File: src/rtl/lsu_pkg.sv
// lsu_pkg: shared types and decode helpers for the load/store accessor.
//   lsu_op_t    - memory operation code carried on in_op
//   lsu_fault_t - fault code reported on out_fault
//   lsu_state_t - accessor FSM state
//   op_size / op_is_signed / op_is_load / op_is_store / op_is_legal
package lsu_pkg;

  typedef enum logic [3:0] {
    OP_NONE = 4'd0,
    OP_LB   = 4'd1,
    OP_LH   = 4'd2,
    OP_LW   = 4'd3,
    OP_LD   = 4'd4,
    OP_LBU  = 4'd5,
    OP_LHU  = 4'd6,
    OP_LWU  = 4'd7,
    OP_SB   = 4'd8,
    OP_SH   = 4'd9,
    OP_SW   = 4'd10,
    OP_SD   = 4'd11
  } lsu_op_t;

  typedef enum logic [1:0] {
    FAULT_NONE        = 2'd0,
    FAULT_MISALIGNED  = 2'd1,
    FAULT_ILLEGAL     = 2'd2,
    FAULT_BUS_TIMEOUT = 2'd3
  } lsu_fault_t;

  typedef enum logic [1:0] {
    ST_IDLE  = 2'd0,
    ST_BEAT0 = 2'd1,
    ST_BEAT1 = 2'd2,
    ST_RESP  = 2'd3
  } lsu_state_t;

  // Access size in bytes; 0 for anything that does not touch memory.
  function automatic logic [3:0] op_size(lsu_op_t op);
    case (op)
      OP_LB, OP_LBU, OP_SB: return 4'd1;
      OP_LH, OP_LHU, OP_SH: return 4'd2;
      OP_LW, OP_LWU, OP_SW: return 4'd4;
      OP_LD, OP_SD:         return 4'd8;
      default:              return 4'd0;
    endcase
  endfunction

  function automatic logic op_is_signed(lsu_op_t op);
    return (op == OP_LB) || (op == OP_LH) || (op == OP_LW);
  endfunction

  function automatic logic op_is_load(lsu_op_t op);
    return (op >= OP_LB) && (op <= OP_LWU);
  endfunction

  function automatic logic op_is_store(lsu_op_t op);
    return (op >= OP_SB) && (op <= OP_SD);
  endfunction

  // Doubleword ops and LWU only exist on a 64-bit datapath.
  function automatic logic op_is_legal(lsu_op_t op, int xlen);
    if (op > OP_SD) return 1'b0;
    if ((xlen == 32) && ((op == OP_LD) || (op == OP_LWU) || (op == OP_SD))) return 1'b0;
    return 1'b1;
  endfunction

endpackage

File: src/rtl/lsu_align.sv
// lsu_align: combinational byte-lane alignment shared by load/store paths.
//   op_i    - operation (selects size, signedness, store strobes)
//   off_i   - byte offset of the access inside an XLEN word
//   wdata_i - store data, low bytes significant
//   rwin_i  - read window {beat1, beat0}
//   wwin_o  - store data shifted into a two-word window
//   swin_o  - byte strobes for the two-word window (zero for non-stores)
//   rdata_o - extracted and extended load result
module lsu_align
  import lsu_pkg::*;
#(
  parameter int XLEN = 32
) (
  input  lsu_op_t                     op_i,
  input  logic [$clog2(XLEN/8)-1:0]   off_i,
  input  logic [XLEN-1:0]             wdata_i,
  input  logic [2*XLEN-1:0]           rwin_i,
  output logic [2*XLEN-1:0]           wwin_o,
  output logic [2*XLEN/8-1:0]         swin_o,
  output logic [XLEN-1:0]             rdata_o
);

  localparam int NB = XLEN / 8;
  localparam int IW = $clog2(XLEN);

  int                  size;
  int                  nbits;
  logic [2*NB-1:0]     base;
  logic [XLEN-1:0]     lo;
  logic [XLEN-1:0]     mask;
  logic [IW-1:0]       msb_idx;
  logic                sign_bit;

  always_comb begin
    // NOTE: every variable gets a default before any conditional path so no latch is inferred.
    size     = int'(op_size(op_i));
    base     = '0;
    if (size > NB) size = NB;
    nbits    = size * 8;
    for (int i = 0; i < NB; i++) begin
      if (i < size) base[i] = 1'b1;
    end
    swin_o   = op_is_store(op_i) ? (base << off_i) : '0;
    wwin_o   = {{XLEN{1'b0}}, wdata_i} << {off_i, 3'b000};

    // Bring the addressed byte to bit 0, then keep only the access width.
    lo       = XLEN'(rwin_i >> {off_i, 3'b000});
    mask     = (nbits >= XLEN) ? '1 : ~({XLEN{1'b1}} << nbits);
    msb_idx  = (nbits > 0) ? IW'(nbits - 1) : '0;
    sign_bit = op_is_signed(op_i) && lo[msb_idx];
    rdata_o  = (lo & mask) | (sign_bit ? ~mask : '0);
  end

endmodule

File: src/rtl/lsu_accessor.sv
// lsu_accessor: load/store stage between executor and writeback.
//   clk, reset                    - clock, synchronous active-high reset
//   in_valid/in_ready, in_*       - request from the executor
//   out_valid/out_ready, out_*    - result to writeback (rd, data, fault)
//   mem_ready/mem_valid, mem_*    - aligned bus beats; mem_wstrb==0 is a read
// Misaligned accesses fault or split into two beats; a watchdog bounds each beat.
module lsu_accessor
  import lsu_pkg::*;
#(
  parameter int XLEN             = 32,
  parameter bit ALLOW_MISALIGNED = 1'b0,
  parameter int TIMEOUT_CYCLES   = 255
) (
  input  logic                clk,
  input  logic                reset,
  input  logic                in_valid,
  output logic                in_ready,
  input  logic [3:0]          in_op,
  input  logic [XLEN-1:0]     in_addr,
  input  logic [XLEN-1:0]     in_wdata,
  input  logic [4:0]          in_rd,
  input  logic [XLEN-1:0]     in_rd_data,
  output logic                out_valid,
  input  logic                out_ready,
  output logic [4:0]          out_rd,
  output logic [XLEN-1:0]     out_rd_data,
  output logic [1:0]          out_fault,
  output logic                mem_ready,
  input  logic                mem_valid,
  output logic [XLEN-1:0]     mem_addr,
  output logic [XLEN/8-1:0]   mem_wstrb,
  output logic [XLEN-1:0]     mem_wdata,
  input  logic [XLEN-1:0]     mem_rdata
);

  localparam int NB   = XLEN / 8;
  localparam int OFFW = $clog2(NB);
  localparam int WDW  = (TIMEOUT_CYCLES > 0) ? $clog2(TIMEOUT_CYCLES + 1) : 1;
  localparam logic [WDW-1:0] WD_LAST = WDW'((TIMEOUT_CYCLES > 0) ? TIMEOUT_CYCLES - 1 : 0);

  lsu_state_t        state_q, state_d;
  lsu_op_t           op_q, op_d;
  logic [XLEN-1:0]   addr_q, addr_d, wdata_q, wdata_d, rdata0_q, rdata0_d;
  logic [4:0]        rd_q, rd_d, out_rd_q, out_rd_d;
  logic [XLEN-1:0]   out_rd_data_q, out_rd_data_d;
  lsu_fault_t        out_fault_q, out_fault_d;
  logic              split_q, split_d, mem_ready_q, mem_ready_d;
  logic [WDW-1:0]    wdog_q, wdog_d;

  // Decode of the incoming request.
  lsu_op_t           in_op_e;
  logic [OFFW-1:0]   in_off;
  logic [3:0]        in_size;
  logic              in_misal, in_split;

  assign in_op_e  = lsu_op_t'(in_op);
  assign in_off   = in_addr[OFFW-1:0];
  assign in_size  = op_size(in_op_e);
  assign in_misal = (in_size != 4'd0) && (|(in_off & OFFW'(in_size - 4'd1)));
  assign in_split = (int'(in_off) + int'(in_size)) > NB;

  // Alignment for the registered request. The read window is {beat1, beat0};
  // for a single beat the upper word is zero.
  logic              beat1;
  logic [2*XLEN-1:0] rwin, wwin;
  logic [2*NB-1:0]   swin;
  logic [XLEN-1:0]   ld_result;
  logic [XLEN-1:0]   aligned_addr;

  assign beat1        = (state_q == ST_BEAT1);
  assign rwin         = beat1 ? {mem_rdata, rdata0_q} : {{XLEN{1'b0}}, mem_rdata};
  assign aligned_addr = {addr_q[XLEN-1:OFFW], {OFFW{1'b0}}};

  lsu_align #(.XLEN(XLEN)) u_align (
    .op_i    (op_q),
    .off_i   (addr_q[OFFW-1:0]),
    .wdata_i (wdata_q),
    .rwin_i  (rwin),
    .wwin_o  (wwin),
    .swin_o  (swin),
    .rdata_o (ld_result)
  );

  always_comb begin
    state_d       = state_q;
    op_d          = op_q;
    addr_d        = addr_q;
    wdata_d       = wdata_q;
    rd_d          = rd_q;
    rdata0_d      = rdata0_q;
    split_d       = split_q;
    mem_ready_d   = mem_ready_q;
    wdog_d        = wdog_q;
    out_rd_d      = out_rd_q;
    out_rd_data_d = out_rd_data_q;
    out_fault_d   = out_fault_q;

    case (state_q)
      ST_IDLE: begin
        if (in_valid && in_ready) begin
          op_d          = in_op_e;
          addr_d        = in_addr;
          wdata_d       = in_wdata;
          rd_d          = in_rd;
          split_d       = in_split;
          out_rd_d      = '0;
          out_rd_data_d = '0;
          out_fault_d   = FAULT_NONE;
          if (in_op_e == OP_NONE) begin
            out_rd_d      = in_rd;
            out_rd_data_d = in_rd_data;
            state_d       = ST_RESP;
          end else if (!op_is_legal(in_op_e, XLEN)) begin
            out_fault_d = FAULT_ILLEGAL;
            state_d     = ST_RESP;
          end else if (in_misal && !ALLOW_MISALIGNED) begin
            out_fault_d = FAULT_MISALIGNED;
            state_d     = ST_RESP;
          end else begin
            mem_ready_d = 1'b1;
            wdog_d      = '0;
            state_d     = ST_BEAT0;
          end
        end
      end

      ST_BEAT0, ST_BEAT1: begin
        if (!mem_ready_q) begin
          // Single idle cycle between split beats, then open beat 1.
          mem_ready_d = 1'b1;
          wdog_d      = '0;
        end else if (mem_valid) begin
          // A beat completing on the watchdog's last cycle still wins.
          mem_ready_d = 1'b0;
          if (!beat1 && split_q) begin
            rdata0_d = mem_rdata;
            state_d  = ST_BEAT1;
          end else begin
            out_rd_d      = op_is_load(op_q) ? rd_q : 5'd0;
            out_rd_data_d = op_is_load(op_q) ? ld_result : '0;
            out_fault_d   = FAULT_NONE;
            state_d       = ST_RESP;
          end
        end else if ((TIMEOUT_CYCLES != 0) && (wdog_q == WD_LAST)) begin
          mem_ready_d   = 1'b0;
          out_rd_d      = '0;
          out_rd_data_d = '0;
          out_fault_d   = FAULT_BUS_TIMEOUT;
          state_d       = ST_RESP;
        end else begin
          wdog_d = wdog_q + 1'b1;
        end
      end

      default: begin  // ST_RESP
        if (out_ready) state_d = ST_IDLE;
      end
    endcase
  end

  always_ff @(posedge clk) begin
    // NOTE: state updates use <= so every register samples pre-edge values.
    if (reset) begin
      state_q       <= ST_IDLE;
      op_q          <= OP_NONE;
      addr_q        <= '0;
      wdata_q       <= '0;
      rd_q          <= '0;
      rdata0_q      <= '0;
      split_q       <= 1'b0;
      mem_ready_q   <= 1'b0;
      wdog_q        <= '0;
      out_rd_q      <= '0;
      out_rd_data_q <= '0;
      out_fault_q   <= FAULT_NONE;
    end else begin
      state_q       <= state_d;
      op_q          <= op_d;
      addr_q        <= addr_d;
      wdata_q       <= wdata_d;
      rd_q          <= rd_d;
      rdata0_q      <= rdata0_d;
      split_q       <= split_d;
      mem_ready_q   <= mem_ready_d;
      wdog_q        <= wdog_d;
      out_rd_q      <= out_rd_d;
      out_rd_data_q <= out_rd_data_d;
      out_fault_q   <= out_fault_d;
    end
  end

  assign in_ready    = (state_q == ST_IDLE) && !reset;
  assign out_valid   = (state_q == ST_RESP);
  assign out_rd      = out_rd_q;
  assign out_rd_data = out_rd_data_q;
  assign out_fault   = out_fault_q;

  // Bus outputs are quiet (zero) whenever no beat is requested.
  assign mem_ready = mem_ready_q;
  assign mem_addr  = !mem_ready_q ? '0 : (beat1 ? aligned_addr + XLEN'(NB) : aligned_addr);
  assign mem_wstrb = !mem_ready_q ? '0 : (beat1 ? swin[2*NB-1:NB] : swin[NB-1:0]);
  assign mem_wdata = !mem_ready_q ? '0 : (beat1 ? wwin[2*XLEN-1:XLEN] : wwin[XLEN-1:0]);

endmodule

File: config.mk
export PLATFORM = ihp-sg13g2
export DESIGN_NAME = lsu_accessor
export DESIGN_NICKNAME = d
export VERILOG_FILES = /design/src/rtl/lsu_pkg.sv /design/src/rtl/lsu_align.sv /design/src/rtl/lsu_accessor.sv
export SDC_FILE = /design/constraint.sdc
export NUM_CORES = 1
export LEC_CHECK = 0
export BUFFER_PORTS_ARGS = -buffer_cell sg13g2_buf_2
export CAP_MARGIN = 20
export CELL_PAD_IN_SITES_DETAIL_PLACEMENT = 0
export CELL_PAD_IN_SITES_GLOBAL_PLACEMENT = 1
export CORE_UTILIZATION = 32
export DETAILED_ROUTE_END_ITERATION = 6
export PLACE_DENSITY_LB_ADDON = 0.2
export SETUP_SLACK_MARGIN = 0.4
export SYNTH_ARGS = -nofsm -noshare
export SYNTH_HDL_FRONTEND = slang
export SYNTH_SLANG_ARGS = --single-unit
File: constraint.sdc
create_clock -name clk -period 1.8 [get_ports clk]
set_input_delay 0.36 -clock clk [delete_from_list [all_inputs] [get_ports clk]]
set_output_delay 0.36 -clock clk [all_outputs]
set_load 0.005 [all_outputs]
# Yosys cells after proc, flatten, opt, wreduce, memory -nomap -nowiden

Memory sizes are Yosys's and may differ from the RTL's. A register that Yosys moved wholly into a read port is not among the register bits.
Cells that the tools add are included.
Widths: inputs -> output; s select.

Add/sub/neg operators: 5
Multiply operators: 0
Divide/modulo/power cells: 0
$lt $le $gt $ge: 14
Eq/ne operators: 19
Shifts and indexed selects: 4
Mux-type cells: 86
Bitwise gates (word level): 5
Reductions and logical operators: 26

Operators by type and width:

| operator              | count |
|---|---|
| $mux 32               | 13 |
| $mux 64               | 1 |
| $mux 8                | 8 |
| $not 32->32           | 2 |
| $pmux 32 s2           | 1 |
| $shl 32x5->64         | 1 |
| $shr 64x5->32         | 1 |
| $mux 5                | 8 |
| $add 32x3->32 const B | 1 |
| $and 32x32->32        | 1 |
| $or 32x32->32         | 1 |
| $shl 32x7->32 const A | 1 |
| $mux 1                | 30 |
| $mux 2                | 14 |
| $mux 4                | 5 |
| $pmux 8 s2            | 1 |
| $ne 3x3->1 const B    | 4 |
| $ne 2x2->1 const B    | 5 |
| $pmux 5 s2            | 1 |
| $reduce_and 5->1      | 2 |
| $add 8x1->8 const B   | 1 |
| $eq 4x2->1 const B    | 2 |
| $eq 4x3->1 const B    | 2 |
| $eq 8x8->1 const B    | 1 |
| 36 further kinds      | 52 |

Register bits: 156
Latch bits: 0
RAM bits: 0
Memory bits (read-only): 128
Word-level logic and storage cells: 173
Memories kept: 2

Memories:

| memory           | words | bits a word | rd ports | clocked after Yosys merged registers in | wr ports | line          | text |
|---|---|---|---|---|---|---|---|
| (name not given) | 16    | 4           | 1        | 0                                       | 0        | lsu_pkg.sv:39 | `case (op)` |
| (name not given) | 16    | 4           | 1        | 1                                       | 0        | lsu_pkg.sv:39 |  |

# Depth between registers and ports, before layout

Gate-level depths: netlist of the first run.

Word-level depth: 18
Mapped depth: 10
Depth with buffers taken out: 7

# Cells and area by module

Synthesis of the first run repeated with hierarchy kept, for this count alone.

Cells, all modules: 1,352
Area, all modules: 19,940.0 um^2

Modules (own cells, without submodules):

| module       | instances | cells an instance | area an instance (um^2) |
|---|---|---|---|
| lsu_accessor | 1         | 1,101             | 16,423.8 |
| lsu_align    | 1         | 251               | 3,516.2 |

# Worst setup path after synthesis of the first run

OpenSTA, ideal clock, no wires.

Path kind: register to output
Start point: register state_q[1]
End point: output port mem_addr[22]
Data arrival time: 1,255 ps
Data required time: 1,440 ps
Slack: 185 ps
Stages on the path, launching flop included: 10
Path buffers: 3
Cell sequence: dfrbpq_1 -> buf_8 -> nor2b_2 -> nand4_1 -> buf_2 -> nor4_2 -> buf_8 -> nand4_1 -> xor2_1 -> nor2_1

Longest elaborated chain between the ends: 3

RTL lines:

| item                   | line                | text |
|---|---|---|
| start, declared        | lsu_accessor.sv:41  | `lsu_state_t state_q, state_d;` |
| start signal, assigned | lsu_accessor.sv:177 | `state_q <= state_d;` |
| $eq 2x2->1             | lsu_accessor.sv:70  | `assign beat1 = (state_q == ST_BEAT1);` |
| $mux 32 (2 in a row)   | lsu_accessor.sv:200 | `assign mem_addr = !mem_ready_q ? '0 : (beat1 ? aligned_addr + XLEN'(NB) : aligned_addr);` |
| end, declared          | lsu_accessor.sv:30  | `output logic [XLEN-1:0] mem_addr,` |

Every way passes these cells.

# Worst setup path in the final report of the first run

Start point: register addr_q[8]
End point: output port mem_addr[27]

Longest elaborated chain between the ends: 3

RTL lines:

| item                   | line                | text |
|---|---|---|
| start, declared        | lsu_accessor.sv:43  | `logic [XLEN-1:0] addr_q, addr_d, wdata_q, wdata_d, rdata0_q, rdata0_d;` |
| start signal, assigned | lsu_accessor.sv:179 | `addr_q <= addr_d;` |
| $add 32x3->32          | lsu_accessor.sv:200 |  |
| $mux 32 (2 in a row)   | lsu_accessor.sv:200 |  |

Every way passes these cells.

==> flow_metrics.tcl, run 1 <==
set metrics [dict create \
    status "complete, but fails checks" \
    violations "max-fanout violations, negative setup slack" \
    final_cell_mix "buf_2, nand2_1, o21ai_1, tiehi, buf_1" \
    fmax_ghz 0.495 \
    path_clk_slew_ns 0.03 \
    cts.sinks 160 \
    grt_pass1_vias 11900 \
    fin_util_pct 48.5 \
    dpl_worst_slack_ns -0.0255 \
    place.gp.congestion 0.554 \
    worstPathArrival_ns 1.66 \
    cts_buffers 49 \
    fin_skew_ns 0.00676 \
    ys_warn_count 1 \
    r2r_start "state_q[0]" \
    die_h_um 284 \
    syn_area_um2 19900 \
    timing.critical_path.to "mem_addr[27]" \
    rsz0062_at_grt "yes" \
    grt_max_degree 17 \
    r2r_cells 16 \
    grt_overflow_total 0 \
    ys_seq_area_share_pct 39.4 \
    worstMarginPinSlew_ns 0.341 \
    firstDrtPassIters 4 \
    io_pins 252 \
    setup_viol 76 \
    fin_nets 2166 \
    die_x_um 284 \
    synth-seq-cells 160 \
    root_buffer "buf_8" \
    cts-root-to-sink-buffers 3 \
    start_util_pct 32.5 \
    r2r_end "out_rd_data[28]" \
    ant_nets 0 \
    synthCells 1369 \
    worstHoldPathType "in -> reg" \
    fin_crit_sh_pct 112 \
    synth.distinct_cells 38 \
    taps 0 \
    p_leak_uw 2.18 \
    seq_power_share_pct 42.7 \
    finalPower_uw 12900 \
    switching_power_uw 3110 \
    regArea_um2 7860 \
    viasPerCell 5.74 \
    grt_usage_pct 9.09 \
    drv_fanout 1 \
    layout_commonest_cell "buf_2" \
    numPortBuffers 249 \
    r2r_slack_ns -0.07 \
    power.share.switching_pct 24.1 \
    core_area_um2 61100 \
    antenna_found_initial 0 \
    std_cell_rows 65 \
    wire_per_inst_um 28.9 \
    cts_tree "done" \
    slew_headroom_pct 86.4 \
    crit_path_start_kind "flip-flop" \
    p_per_area_nw_per_um2 436 \
    drtIter0Drc 623 \
    syn2layout_area_growth_pct 49.0 \
    ir_drop_v 0.00862 \
    path_max_fanout 6 \
    dieArea_um2 80800 \
    grt_pass1_wl_um 84500 \
    hold_depth 3 \
    synth_area_per_cell_um2 14.5 \
    crit_type "reg -> out" \
    fin_ws_ns -0.219 \
    cp-startpoint "addr_q[8]" \
    multi_input_area_um2 11300 \
    p_int_uw 9800 \
    hold_viol 0 \
    maxCapViolations 0 \
    diodes 0 \
    drcViolationCount 0 \
    htree_levels 5 \
    final_max_slew_viol_count 0 \
    p_comb_share_pct 26.8 \
    drt_wl_total_um 58600 \
    drive_gt1_share_pct 31.6 \
    hpwlAfterDp_um 45600 \
    critPathRequiredTime_ns 1.44 \
    p_clk_share_pct 30.5 \
    ys.flop_type "dfrbpq_1" \
    critPathCaptureType "output port" \
    nFillCells 3676 \
    vias 11600 \
    clk_latency_ns 0.38 \
    finalCriticalPeriod_ns 2.02 \
]
[Yosys cell counts, types with 23 or more instances]
library cell | n | area [um2]
dfrbpq_1 | 160 | 7840
a21oi_1 | 103 | 934
buf_2 | 23 | 209
nand3_1 | 32 | 290
a221oi_1 | 27 | 392
inv_1 | 42 | 229
nand4_1 | 29 | 316
o21ai_1 | 164 | 1490
nand2_1 | 263 | 1910
buf_1 | 85 | 617
a22oi_1 | 40 | 434
nor2_1 | 121 | 878
mux2_1 | 73 | 1320
nor3_1 | 32 | 290
[registers in the layout, indices dropped and copies added (netlist names), 4 cells and up, named ones only]
name and flops:
out_rd 5, addr_q 32, out_rd_data 32, op_q 4
wdata_q 32, rd_q 5, wdog_q 8, rdata0_q 32
[critical path, cell delays in order (launching register included)]
cell,delay (ns)
dfrbpq_2,0.21
and3_1,0.13
nand4_1,0.13
nor4_2,0.17
buf_8,0.13
buf_8,0.07
nand4_1,0.12
xor2_1,0.14
nor2_1,0.08
buf_2,0.09
[repair_timing]
action                                 4_1_cts  5_1_grt
resized for setup                          201      258
endpoints found under the hold margin        0        0
setup endpoints to repair                  218      207
hold buffers                                 0        0
pin swaps                                   72      114
setup buffers                               63       57
[metrics by stage]
stage | cell area (um2) | instances | TNS, ns | hold WS [ns]
2_1_floorplan | 21300 | 1529 | 0 | 0.273
3_3_place_gp | 23800 | 1853 | -0.138 | 0.283
3_5_place_dp | 23800 | 1853 | -0.0603 | 0.287
4_1_cts | 27000 | 1968 | -8.85 | 0.0975
5_1_grt | 29600 | 2025 | -17.83 | 0.0954
6_report | 29600 | 2025 | -7.90 | 0.134
[cell families after synthesis]
kind of cell / share of synthesized area, %
simple gates: 23.8
compound gates: 17.1
buf+inv: 7.09
flops: 39.4
mux: 10.3
xor+xnor: 2.12
other cells: 0.0730
[cell type report]
type	instances	share of cell area, %
clock buffer	52	5.15
inverter	42	0.846
tie	162	3.97
multi-input combinational	1035	38.1
timing repair buffer	574	25.4
sequential	160	26.5
[power by group through the flow]
stage	clock, uW	sequential [uW]	combinational [uW]
2_1_floorplan	0	5470	1580
3_3_place_gp	0	5550	2360
3_5_place_dp	0	5550	2370
4_1_cts	3990	5510	2810
5_1_grt	4170	5540	3730
6_report	3930	5510	3470
[routing by layer]
layer   track usage [%]  vias up  routed length, um
Metal1                -     6094                  -
Metal2             22.0     5320              31300
Metal3             14.9      214              26100
Metal4            0.101        4               1140
Metal5                0        -                 49
[worst min-delay path by stage]
stage	end	slack, ns	start
5_1_grt	wdata_q[8]	0.1	in_wdata[8]
6_report	wdata_q[11]	0.13	in_wdata[11]
3_3_place_gp	rd_q[1]	0.28	rd_q[1]
3_5_place_dp	rd_q[3]	0.29	rd_q[3]
2_1_floorplan	rd_q[0]	0.27	rd_q[0]
4_1_cts	wdata_q[7]	0.1	in_wdata[7]
Note: power is estimated with default switching activity, not from simulation.
==> inputs of run 2 (changes only) <==
==> constraint.sdc (replaced) <==
create_clock -name clk -period 1.75 [get_ports clk]
set_input_delay 0.35 -clock clk [delete_from_list [all_inputs] [get_ports clk]]
set_output_delay 0.35 -clock clk [all_outputs]
set_load 0.005 [all_outputs]
==> run 2 against run 1 <==
Net effect:
- the flow still finishes with violations (max-fanout violations, negative setup slack)
- setup slack lost 0.10 ns
- clock-buffer cell count shrank 1
- combinational power shrank 12%
- design area shrank 6.1%
- non-clock buffer count shrank 49
==> flow_metrics.tcl, run 2 (synthesized netlist as in run 1, its figures left out) <==
set metrics [dict create \
    crit_path_start_kind "flip-flop" \
    cts_tree "done" \
    cts-root-to-sink-buffers 3 \
    fin_crit_sh_pct 118 \
    grt_pass1_vias 11500 \
    std_cell_rows 65 \
    htree_levels 5 \
    grt_pass1_wl_um 83200 \
    critical-path-max-stage-delay_ns 0.18 \
    path_clk_slew_ns 0.03 \
    nFillCells 3803 \
    status "complete, but fails checks" \
    path_max_fanout 8 \
    drt_wl_total_um 56800 \
    clk_latency_ns 0.39 \
    syn2layout_area_growth_pct 39.9 \
    violations "max-fanout violations, negative setup slack" \
    p_per_area_nw_per_um2 459 \
    drcViolationCount 0 \
    cp_top_family "simple AND/OR/NAND/NOR gates" \
    top_layer "Metal5" \
    layout_commonest_cell "buf_2" \
    ir_drop_v 0.0119 \
    numPortBuffers 249 \
    maxCapViolations 0 \
    antenna_found_initial 0 \
    taps 0 \
    fin_skew_ns 0.0153 \
    worstPathArrival_ns 1.72 \
    die_h_um 284 \
    grt_usage_pct 9.00 \
    io_pins 252 \
    drive_gt1_share_pct 28.7 \
    finalSetupTns_ns -9.18 \
    critPathRequiredTime_ns 1.40 \
    core_area_um2 61100 \
    vias 11400 \
    drt-metal2-wl_um 30200 \
    firstDrtPassIters 5 \
    crit_top_cell "buf_2" \
    dr_wl_metal3_um 25300 \
    cp_cell_sequence "and3_1, nand4_1, nor4_2, buf_2, buf_1, buf_2, nand3_1, xor2_1, nor2_1, buf_2" \
    cts_buffers 49 \
    setup_viol 53 \
    root_buffer "buf_8" \
    whs_ns 0.126 \
    grt_overflow_total 0 \
    fmax_ghz 0.484 \
    critPathBufInv 4 \
    rsz0062_at_grt "yes" \
    ant_nets 0 \
    final_max_slew_viol_count 0 \
    start_util_pct 32.5 \
    ctsHoldBuffers 0 \
    wire_per_inst_um 28.7 \
    drv_fanout 1 \
    drtIter0Drc 631 \
    viasPerCell 5.76 \
    final_cell_mix "buf_2, nand2_1, o21ai_1, tiehi, dfrbpq_1" \
    fin_ws_ns -0.318 \
    hpwlAfterDp_um 45600 \
    crit_slowest_cell "dfrbpq_1" \
    place.gp.congestion 0.536 \
    dieArea_um2 80800 \
    crit_type "reg -> out" \
    grt_max_degree 17 \
    cts.sinks 160 \
    fin_nets 2117 \
    critPathCaptureType "output port" \
    metal4_length_um 1180 \
    die_x_um 284 \
    worstHoldPathType "in -> reg" \
    finalCriticalPeriod_ns 2.07 \
    hold_viol 0 \
    slew_headroom_pct 87.8 \
    p_leak_uw 2.24 \
    diodes 0 \
    worstMarginPinSlew_ns 0.305 \
]
## run 2: changes by cell type in the layout (fill, tap and decap cells not counted), sizes merged
cell	previous run	this run
buf	626	576
## run 2: final timing paths
check / slack (ns) / cells past startpoint / end / startpoint
min reg2reg: 0.29 / 2 / rd_q[1] / rd_q[1]
max: -0.32 / 10 / mem_addr[18] / addr_q[13]
min: 0.13 / 3 / wdata_q[1] / in_wdata[1]
max reg2reg: 0.01 / 15 / out_rd_data[21] / state_q[1]
## run 2: metal layers
metal / vias to the layer above / track usage, %
Metal1: 5996 / -
Metal2: 5171 / 22.1
Metal5: - / 0
Metal4: 6 / 0.0106
Metal3: 209 / 14.6
## run 2: area by class of cell
class / count / area (um2) / area share [%]
sequential: 160 / 7850 / 28.2
clock buffer: 51 / 1520 / 5.46
tie: 162 / 1180 / 4.23
timing repair buffer: 525 / 5890 / 21.2
multi-input combinational: 1035 / 11100 / 40.0
inverter: 42 / 249 / 0.894
## run 2: what timing repair did
item	in CTS	in global routing
setup buffers	40	28
pin swaps	90	50
endpoints found under the setup margin	194	211
hold endpoints to repair	0	0
gates resized for setup	164	88
## run 2: stage by stage
stage | power, uW | instance area [um2] | utilization [%] | cells | setup slack [ns]
after floorplan | 7350 | 21600 | - | 1529 | 0.208
after global placement | 8230 | 24300 | 39.7 | 1855 | -0.0287
after detailed placement | 8240 | 24300 | 39.7 | 1856 | -0.0642
after CTS | 12700 | 27100 | 44.3 | 1947 | -0.388
after global routing | 13300 | 27800 | 45.5 | 1975 | -0.478
final | 12800 | 27800 | 45.5 | 1975 | -0.318
## run 2: power breakdown
group | total, uW | switching, uW | internal, uW
Clock | 4030 | 1310 | 2730
Combinational | 3050 | 1560 | 1490
Sequential | 5670 | 208 | 5460
## run 2: worst min-delay path: stages
cell     delay (ns)
buf_2          0.06
nand2_1        0.03
o21ai_1        0.04
==> inputs of run 3 (changes only) <==
==> constraint.sdc (replaced) <==
create_clock -name clk -period 1.9 [get_ports clk]
set_input_delay 0.38 -clock clk [delete_from_list [all_inputs] [get_ports clk]]
set_output_delay 0.38 -clock clk [all_outputs]
set_load 0.1 [all_outputs]
==> run 3 against run 2 <==
Net effect:
- the run still ends with max-fanout violations, negative setup slack unresolved
- die area is the same
- cell count grew 1.3%
- power grew 3.4%
- clock-buffer cell count shrank 1
- first-iteration DRC count shrank 0.16%
- critical path depth grew 1
- routed wire length grew 5.1%
- flip-flop and latch count is the same
- sequential power shrank 7.6%
- setup slack gained 0.058 ns
- clock power shrank 8.4%
- critical path type unchanged
- largest power group unchanged
==> flow_metrics.tcl, run 3 (synthesized netlist as in run 1, its figures left out) <==
set metrics [dict create \
    maxCapViolations 0 \
    drv_fanout 1 \
    grt.metal4_usage_pct 0.122 \
    place.gp.congestion 0.523 \
    p_per_area_nw_per_um2 426 \
    use_metal2_pct 21.9 \
    fin_ws_ns -0.260 \
    grt_pass1_wl_um 86800 \
    violations "max-fanout violations, negative setup slack" \
    rsz0062_at_grt "yes" \
    firstDrtPassIters 4 \
    grt_usage_pct 9.43 \
    clk_latency_ns 0.39 \
    grt_max_degree 17 \
    hpwlAfterDp_um 47500 \
    crit_path_start_kind "flip-flop" \
    finalPower_uw 13200 \
    final_max_slew_viol_count 0 \
    drt-metal2-wl_um 30000 \
    core_area_um2 61100 \
    crit_slowest_cell "dfrbpq_2" \
    syn2layout_area_growth_pct 55.9 \
    worstPathArrival_ns 1.78 \
    path_clk_slew_ns 0.03 \
    taps 0 \
    nFillCells 3552 \
    crit_top_cell "buf_2" \
    dr_wl_metal3_um 27900 \
    path_max_fanout 5 \
    cts_tree "done" \
    hold_viol 0 \
    vias 11600 \
    ir_drop_v 0.00732 \
    grt-busiest-layer "Metal2" \
    numPortBuffers 249 \
    drt_wl_total_um 59600 \
    cts_buffers 49 \
    fin_nets 2144 \
    critPathCaptureType "output port" \
    setup_viol 85 \
    ctsHoldBuffers 0 \
    antenna_found_initial 0 \
    fin_skew_ns 0.00843 \
    crit_type "reg -> out" \
    slew_headroom_pct 87.5 \
    finalCriticalPeriod_ns 2.16 \
    worstHoldPathType "in -> reg" \
    fin_crit_sh_pct 114 \
    worstMarginPinSlew_ns 0.314 \
    dieArea_um2 80800 \
    final_cell_mix "nand2_1, buf_2, o21ai_1, buf_1, tiehi" \
    grtUsagemetal3_pct 16.2 \
    critical-path-max-stage-delay_ns 0.18 \
    die_h_um 284 \
    cts-root-to-sink-buffers 3 \
    viasPerCell 5.81 \
    whs_ns 0.157 \
    multi_input_area_um2 11300 \
    start_util_pct 32.5 \
    grt_overflow_total 0 \
    metal4_length_um 1710 \
    wire_per_inst_um 29.8 \
    grt_pass1_vias 12000 \
    diodes 0 \
    std_cell_rows 65 \
    critPathRequiredTime_ns 1.52 \
    regArea_um2 7860 \
    drcViolationCount 0 \
    drive_gt1_share_pct 30.6 \
    fin_util_pct 50.7 \
    status "complete, but fails checks" \
    fmax_ghz 0.463 \
    cp_cell_sequence "nor2b_2, nand4_1, buf_2, buf_1, buf_8, nor3_2, buf_2, nand3_1, xor2_1, nor2_2, buf_16" \
    drtIter0Drc 630 \
    htree_levels 5 \
    layout_commonest_cell "nand2_1" \
    die_x_um 284 \
    io_pins 252 \
    root_buffer "buf_8" \
    cts.sinks 160 \
    ant_nets 0 \
    p_leak_uw 2.16 \
]
[run 3: changes by cell type in the layout (fill, tap and decap cells not counted), sizes merged]
cell / change
buf: +26
[run 3: per-layer routing]
metal / vias up / share of wire (%)
Metal1: 6063 / -
Metal2: 5285 / 50
Metal3: 266 / 47
Metal4: 5 / 2.9
Metal5: - / 0.094
[run 3: final timing paths]
kind         slack, ns   startpoint              end  cells past startpoint
max              -0.26   state_q[1]     mem_addr[10]                     11
min               0.16  in_addr[17]       addr_q[17]                      3
min reg2reg       0.30      rd_q[3]          rd_q[3]                      2
max reg2reg      -0.24   state_q[1]  out_rd_data[23]                     20
[run 3: timing repair]
action	CTS	global route
setup buffers	61	46
resized for setup	129	157
cloned	0	0
pin swaps	59	68
setup endpoints to repair	185	166
[run 3: cell type report]
class	instances	share of cell area, %
inverters	42	0.785
flip-flops and latches	160	25.4
clock buffers	50	4.88
multi-input cells	1035	36.4
repair buffers	552	28.8
tie cells	162	3.79
[run 3: where the power goes]
group / switching, uW / internal (uW)
clock: 1180 / 2500
combinational: 2410 / 1860
sequential: 205 / 5030
[run 3: metrics by stage]
step / area, um2 / TNS, ns / std cells / setup WS [ns]
final: 31000 / -14.27 / 2001 / -0.260
after global routing: 31000 / -27.19 / 2001 / -0.437
after CTS: 29300 / -15.35 / 1955 / -0.277
after detailed placement: 26500 / 0 / 1844 / 0.0213
after global placement: 26500 / 0 / 1844 / 0.0516
after floorplan: 22000 / -0.0846 / 1529 / -0.0423
[run 3: critical path, delay by kind of cell (launching register included)]
family,cells,cell delay [ns]
simple gates,5,0.55
flops,1,0.18
xor+xnor,1,0.13
buf+inv,5,0.54
